$ cat src/rtl/sync_fifo_param.sv
// Parametrised single-clock FIFO with fill count, programmable almost-full /
// almost-empty thresholds, push-while-full-with-pop and sticky error flags.
module sync_fifo_param #(
    parameter int fifo_width = 32,
    parameter int fifo_depth = 8,
    parameter int af_level   = fifo_depth - 2,
    parameter int ae_level   = 2
) (
    input  logic                          clk,
    input  logic                          reset,
    input  logic                          push,
    input  logic                          pop,
    input  logic [fifo_width-1:0]         data_in,
    input  logic                          clr_err,
    output logic [fifo_width-1:0]         data_out,
    output logic                          fifo_full,
    output logic                          fifo_empty,
    output logic                          almost_full,
    output logic                          almost_empty,
    output logic [$clog2(fifo_depth):0]   count,
    output logic                          overflow,
    output logic                          underflow
);

    localparam int ADDR_W = $clog2(fifo_depth);
    localparam logic [ADDR_W:0] PTR_ONE = {{ADDR_W{1'b0}}, 1'b1};
    localparam logic [ADDR_W:0] AF_LVL  = af_level[ADDR_W:0];
    localparam logic [ADDR_W:0] AE_LVL  = ae_level[ADDR_W:0];

    logic [fifo_width-1:0] mem [fifo_depth];
    logic [ADDR_W:0]       wr_ptr;
    logic [ADDR_W:0]       rd_ptr;
    logic                  push_ok;
    logic                  pop_ok;

    // Handshake: push/pop are requests sampled at posedge; push_ok/pop_ok say
    // whether the FIFO took them. A rejected request has no effect other than
    // raising its sticky error flag. A pop frees a slot in the same cycle, so
    // a full FIFO still accepts a push paired with a pop.
    assign fifo_empty = (wr_ptr == rd_ptr);
    assign fifo_full  = (wr_ptr[ADDR_W] != rd_ptr[ADDR_W]) &&
                        (wr_ptr[ADDR_W-1:0] == rd_ptr[ADDR_W-1:0]);
    assign pop_ok     = pop && !fifo_empty;
    assign push_ok    = push && (!fifo_full || pop_ok);

    assign count        = wr_ptr - rd_ptr;
    assign almost_full  = (count >= AF_LVL);
    assign almost_empty = (count <= AE_LVL);
    assign data_out     = fifo_empty ? '0 : mem[rd_ptr[ADDR_W-1:0]];

    // Storage carries no reset; emptiness is defined purely by the pointers.
    always_ff @(posedge clk) begin
        if (reset && push_ok) begin
            mem[wr_ptr[ADDR_W-1:0]] <= data_in;
        end
    end

    always_ff @(posedge clk) begin
        if (!reset) begin
            wr_ptr    <= '0;
            rd_ptr    <= '0;
            overflow  <= 1'b0;
            underflow <= 1'b0;
        end else begin
            if (push_ok) wr_ptr <= wr_ptr + PTR_ONE;
            if (pop_ok)  rd_ptr <= rd_ptr + PTR_ONE;
            // A new error in the same cycle as clr_err must not be lost.
            overflow  <= (push && !push_ok) || (overflow  && !clr_err);
            underflow <= (pop  && !pop_ok)  || (underflow && !clr_err);
        end
    end

endmodule

$ cat config.mk
export PLATFORM = asap7
export DESIGN_NAME = sync_fifo_param
export DESIGN_NICKNAME = d
export VERILOG_FILES = /design/src/rtl/sync_fifo_param.sv
export SDC_FILE = /design/constraint.sdc
export NUM_CORES = 1
export LEC_CHECK = 0
export ABC_AREA = 1
export BUFFER_PORTS_ARGS = -buffer_cell BUFx3_ASAP7_75t_R
export CAP_MARGIN = 25
export CORE_ASPECT_RATIO = 0.6
export CORE_UTILIZATION = 50
export CORNER = BC
export CTS_CLUSTER_DIAMETER = 40
export DETAILED_ROUTE_END_ITERATION = 12
export PLACE_DENSITY_LB_ADDON = 0.25
export SYNTH_ARGS = -nofsm -noshare
export SYNTH_HDL_FRONTEND = slang
export SYNTH_SLANG_ARGS = --single-unit
$ cat constraint.sdc
# times in ps, capacitances in fF
create_clock -name clk -period 310 [get_ports clk]
set_input_delay 62 -clock clk [delete_from_list [all_inputs] [get_ports clk]]
set_output_delay 62 -clock clk [all_outputs]
set_load 10 [all_outputs]
==> results.yml, run 1 <==
floorplanning:
  placementRows: 59
  die_x_um: 29.1
  core_sq_um: 431
  initial_core_util_pct: 51.2
  dieArea_sq_um: 532
  pin_count: 79
  fp.dieH_um: 18.3
worst_setup_path:
  r2r_slack_ps: 22
  crit_slowest_cell: "DFFHQNx2"
  crit_type: "flop to output port"
  worstPathMaxFanout: 7
  arrival_ps: 266
  cp-end-kind: "output port"
  path_cells: "INVx4 > BUFx6f > BUFx12f > BUFx12f > AO21x1 > AO21x1 > AOI21x1 > BUFx6f"
  critPathLaunchType: "flop"
  crit_path_max_incr_delay_ps: 56
  cp.required_ps: 248
layout:
  fillers: 2165
  antennaDiodeCount: 0
  postLayoutCellArea_sq_um: 243
  finish.net_count: 1832
  fin_cells: 1949
  drive_gt1_share_pct: 14.8
  synthToLayoutAreaGrowth_pct: 10.1
  final_util_pct: 56.4
timing:
  max_freq_mhz: 3050
  slew_viol_final: 0
  setup-tns-final_ps: -308
  finalHoldViolCount: 0
  min_period_over_period_pct: 106
  setup_viol: 35
  grt_setup_unrepaired: "true"
  finalCriticalPeriod_ps: 328
  setup_slack_ps: -17.9
  max-slew-margin-rel_pct: 45.8
  worstMarginPinSlew_ps: 173
  clock-skew-final_ps: 6.70
synthesis:
  synthCells: 1764
  yosysTopAreaCellShare_pct: 35.6
  syn-cell-area_sq_um: 221
  netlist_top_cells_area: "DFFHQNx1 36%, AO21x1 17%, OAI21x1 14%, NAND3x1 12%, NAND2x1 6.7%"
  synth_top_cell_by_area: "DFFHQNx1"
  synth_seq_area_share_pct: 35.6
  synth_cell_type_count: 24
  syn_nets: 1803
  ys_ff_latch: 269
  syn_area_per_cell_sq_um: 0.125
  yosysWarnings: 1
placement:
  placed_area_sq_um: 225
  gp_congestion: 0.565
  place.detailed.hpwl_mm: 3.33
  placement.io_buffers: 78
  dp.cells: 1875
outcome:
  status: "finished, violations left"
  violations: "setup timing"
drt:
  wire_per_inst_um: 2.85
  wl_m2_mm: 2.14
  drtIter0Drc: 292
  drt_pass1_iterations: 4
  vias: 16000
  dr_wl_m4_um: 780
  vias_per_cell: 8.19
  ant_nets: 0
  highest_layer: "M6"
  totalWireLength_mm: 5.55
  m3_length_mm: 2.52
  route.detailed.drc: 0
clocking:
  htreeDepth: 1
  clock_sinks: 269
  clockBufferDepth: 3
  numCtsBuffers: 15
  postCtsHoldBufs: 0
  clk_pin_slew_ps: 19
  cts_tree: "built"
  clk_latency_ps: 65
  root_buffer: "BUFx8"
power:
  vdd_ir_drop_max_v: 0.00613
  cellPowerDensity_nw_per_um2: 18900
  totalPowerFinal_mw: 4.58
  p_leak_nw: 154
grt:
  grt-ovfl-total: 0
  grt_max_degree: 65
  grt_use_total_pct: 11.7
  grt_pass1_wl_mm: 8.01
  grt_pass1_vias: 14200
flow_run:
  drv_cap: 0
min_path:
  hold_class: "input pin to flop"
Yosys cell counts:
cell type / count
AO21x1: 419
DFFHQNx1: 269
OAI21x1: 258
INVx1: 214
NAND2x1: 168
NAND3x1: 161
BUFx2: 143
AOI21x1: 35
BUFx3: 22
NOR2x1: 15
BUFx6f: 12
AND3x1: 10
BUFx4f: 7
AND2x2: 6
NAND2x2: 5
XOR2x2: 5
OA21x2: 4
XNOR2x2: 4
FAx1: 2
AO32x1: 1
AOI211x1: 1
INVx2: 1
NOR3x2: 1
XNOR2x1: 1
cells by family after synthesis:
family          Yosys count  share of synthesized area [%]
compound gates          718                           32.4
buf+inv                 399                           11.0
simple gates            366                           20.1
flops                   269                           35.6
xor+xnor                 10                          0.734
fa+ha+maj                 2                          0.185
cell type report:
cell class	instances	area, sq um	area share [%]
multi-input combinational	1096	118	48.6
sequential	269	78.5	32.3
timing repair buffer	196	25.6	10.5
inverter	215	9.70	3.99
clock buffer	24	6.37	2.62
tap	148	4.32	1.78
clock inverter	1	0.321	0.132
layout by cell type, fill, tap and decap left out, drive strengths merged:
master | Yosys | layout
NAND3 | 161 | 161
XNOR2 | 5 | 5
NAND2 | 173 | 173
AO32 | 1 | 1
NOR2 | 15 | 15
BUF | 184 | 220
AND3 | 10 | 10
XOR2 | 5 | 5
FA | 2 | 2
OA21 | 4 | 4
DFFHQN | 269 | 269
NOR3 | 1 | 1
OAI21 | 258 | 258
AOI21 | 35 | 35
AO21 | 419 | 419
INV | 215 | 215
AND2 | 6 | 6
CKINVDC | 0 | 1
AOI211 | 1 | 1
stage by stage:
stage	hold WS (ps)	setup slack, ps
detailed placement	42.8	24.5
CTS	13.6	-15.1
global placement	42.6	25.6
global route	14.0	-23.4
floorplan	41.8	-92.5
finish	17.7	-17.9
critical path, delay by kind of cell, from the launching register on:
family          cells  cell delay [ps]
buf+inv             5               84
flops               1               56
compound gates      3               49
what timing repair did:
item,4_1_cts,5_1_grt
setup buffers,9,15
gates resized for setup,115,74
setup endpoints to repair,37,37
cloned,4,22
pin swaps,6,76
sequential cells by signal, indices dropped and copies added, names as in the netlist, named ones only:
signal / flops
mem: 256
rd_ptr: 4
wr_ptr: 4
overflow: 1
underflow: 1
routing by layer:
layer  up-vias  GRT usage [%]
M1        5843              -
M2        8756           29.9
M3        1243           22.3
M4         111           3.61
M5           4           1.44
M6           0              0
M7           -              0
report_power, final:
group / internal, mW / leakage [nW] / switching [mW] / total (mW)
logic: 0.746 / 106 / 0.955 / 1.70
clock network: 0.579 / 6.41 / 0.481 / 1.06
registers: 1.69 / 42.2 / 0.128 / 1.82
path summary, 6_finish.rpt:
check | start | end | depth (start not counted)
setup / recovery | flop | data_out[22] | 8
hold reg to reg | mem[0][16] | mem[0][16] | 2
setup reg to reg | rd_ptr[1] | mem[5][23] | 10
hold / removal | clr_err | overflow | 3
Note: power is estimated with default switching activity, not from simulation.
==> run 2: changes to the inputs <==
--- a/config.mk
+++ b/config.mk
@@ -13,7 +13,7 @@
 export CORNER = BC
 export CTS_CLUSTER_DIAMETER = 40
 export DETAILED_ROUTE_END_ITERATION = 12
-export PLACE_DENSITY_LB_ADDON = 0.25
+export PLACE_DENSITY = 0.66
 export SYNTH_ARGS = -nofsm -noshare
 export SYNTH_HDL_FRONTEND = slang
 export SYNTH_SLANG_ARGS = --single-unit
==> run 2 against run 1 <==
The flow still finishes with violations (setup timing); total power is 1.6% lower; clock skew up 3.4 ps; largest power group unchanged; final cell count shrank 0.36%; global-route usage rose by 0.60 points; flip-flop and latch count unchanged; highest routed layer unchanged; non-clock buffer count is 7 lower; die area unchanged; final area down 0.74%; fmax decreased by 1.6%.
==> results.yml, run 2 (synthesis results as in run 1) <==
timing:
  max_freq_mhz: 3000
  finalHoldViolCount: 0
  hold_ws_ps: 14.2
  clock-skew-final_ps: 10.1
  setup-tns-final_ps: -504
  grt_setup_unrepaired: "true"
  worstMarginPinSlew_ps: 141
  min_period_over_period_pct: 107
  setup_slack_ps: -23.0
  slew_viol_final: 0
  max-slew-margin-rel_pct: 56.1
  setup_viol: 35
  finalCriticalPeriod_ps: 333
worst_setup_path:
  cp-end-kind: "output port"
  path_cells: "BUFx12f > INVx11 > BUFx12f > AO21x1 > AO21x1 > AO21x1 > AOI21x1 > BUFx6f"
  crit_top_cell: "AO21x1"
  crit_path_max_incr_delay_ps: 47
  arrival_ps: 271
  crit_type: "flop to output port"
  crit_buf_inv: 4
  critPathLaunchType: "flop"
  crit_slowest_cell: "DFFHQNx2"
  worstPathMaxFanout: 17
  cp_top_family: "compound AO/OA/AOI/OAI gates"
  cp.required_ps: 248
min_path:
  hold_class: "input pin to flop"
clocking:
  htreeDepth: 1
  clk_pin_slew_ps: 24
  clock_sinks: 269
  cts_tree: "built"
  numCtsBuffers: 15
  clk_latency_ps: 69
  clockBufferDepth: 3
  root_buffer: "BUFx8"
placement:
  gp_congestion: 0.560
  placed_area_sq_um: 225
  placement.io_buffers: 78
  dp.cells: 1877
  place_ws_ps: 32.9
  place.detailed.hpwl_mm: 3.38
grt:
  grt_max_degree: 65
  grt_pass1_wl_mm: 8.29
  grt_use_total_pct: 12.3
  grt-ovfl-total: 0
  grt_pass1_vias: 13900
drt:
  drtIter0Drc: 271
  highest_layer: "M6"
  totalWireLength_mm: 5.65
  wl_m2_mm: 2.26
  vias: 15800
  dr_wl_m4_um: 728
  route.detailed.drc: 0
  ant_nets: 0
  vias_per_cell: 8.13
  m3_length_mm: 2.55
  wire_per_inst_um: 2.91
  drt_pass1_iterations: 4
power:
  cellPowerDensity_nw_per_um2: 18700
  vdd_ir_drop_max_v: 0.00660
  p_leak_nw: 153
  totalPowerFinal_mw: 4.51
layout:
  largest_reg_flops: 256
  fillers: 2187
  fin_cells: 1942
  final_cell_mix: "417 x AO21x1, 266 x DFFHQNx1, 258 x OAI21x1"
  finish.net_count: 1827
  postLayoutCellArea_sq_um: 241
  drive_gt1_share_pct: 14.4
  final_util_pct: 56.0
  synthToLayoutAreaGrowth_pct: 9.32
  layout_commonest_cell: "AO21x1"
  antennaDiodeCount: 0
floorplanning:
  pin_count: 79
  fp.dieH_um: 18.3
  initial_core_util_pct: 51.2
  placementRows: 59
  dieArea_sq_um: 532
  core_sq_um: 431
  die_x_um: 29.1
outcome:
  status: "finished, violations left"
  violations: "setup timing"
flow_run:
  drv_cap: 0
run 2: final cells by class:
type | instances | area [sq um] | share of cell area, %
timing repair buffer | 189 | 24.2 | 10.1
clock inverter | 3 | 0.467 | 0.193
sequential | 269 | 78.5 | 32.5
timing repair inverter | 2 | 0.117 | 0.0484
multi-input combinational | 1096 | 118 | 49.0
clock buffer | 20 | 5.63 | 2.33
inverter | 215 | 9.74 | 4.04
tap | 148 | 4.32 | 1.79
run 2: where the power goes:
part | total, mW | switching (mW) | internal [mW]
clock | 1.00 | 0.480 | 0.519
sequential | 1.81 | 0.124 | 1.69
combinational | 1.70 | 0.956 | 0.740
run 2: per-layer routing:
layer  track usage, %  up-vias
M7                  0        -
M6                  0        0
M5               1.53        2
M4               3.08      101
M3               23.2     1063
M2               32.3     8791
M1                  -     5831
run 2: repair_timing:
item,4_1_cts,5_1_grt
endpoints found under the setup margin,37,38
pin swaps,30,30
hold buffers,0,0
resized for setup,112,23
setup buffers,16,9
gates cloned,12,6
run 2: worst reg2reg max path: stages, from the launching register on:
cell and delay, ps:
DFFHQNx2 56, XNOR2x1 22, INVx2 11, BUFx3 14, BUFx3 16, NOR3x2 12, AOI21x1 28, BUFx3 31
BUFx6f 20, AO21x1 58, OAI21x1 6
run 2: path summary, 6_finish.rpt:
path	from	to	slack [ps]	depth (start not counted)
max	flop	data_out[18]	-23	8
min	data_in[1]	mem[5][1]	14	3
max reg2reg	wr_ptr[0]	mem[2][17]	17	10
min reg2reg	mem[7][1]	mem[7][1]	43	3
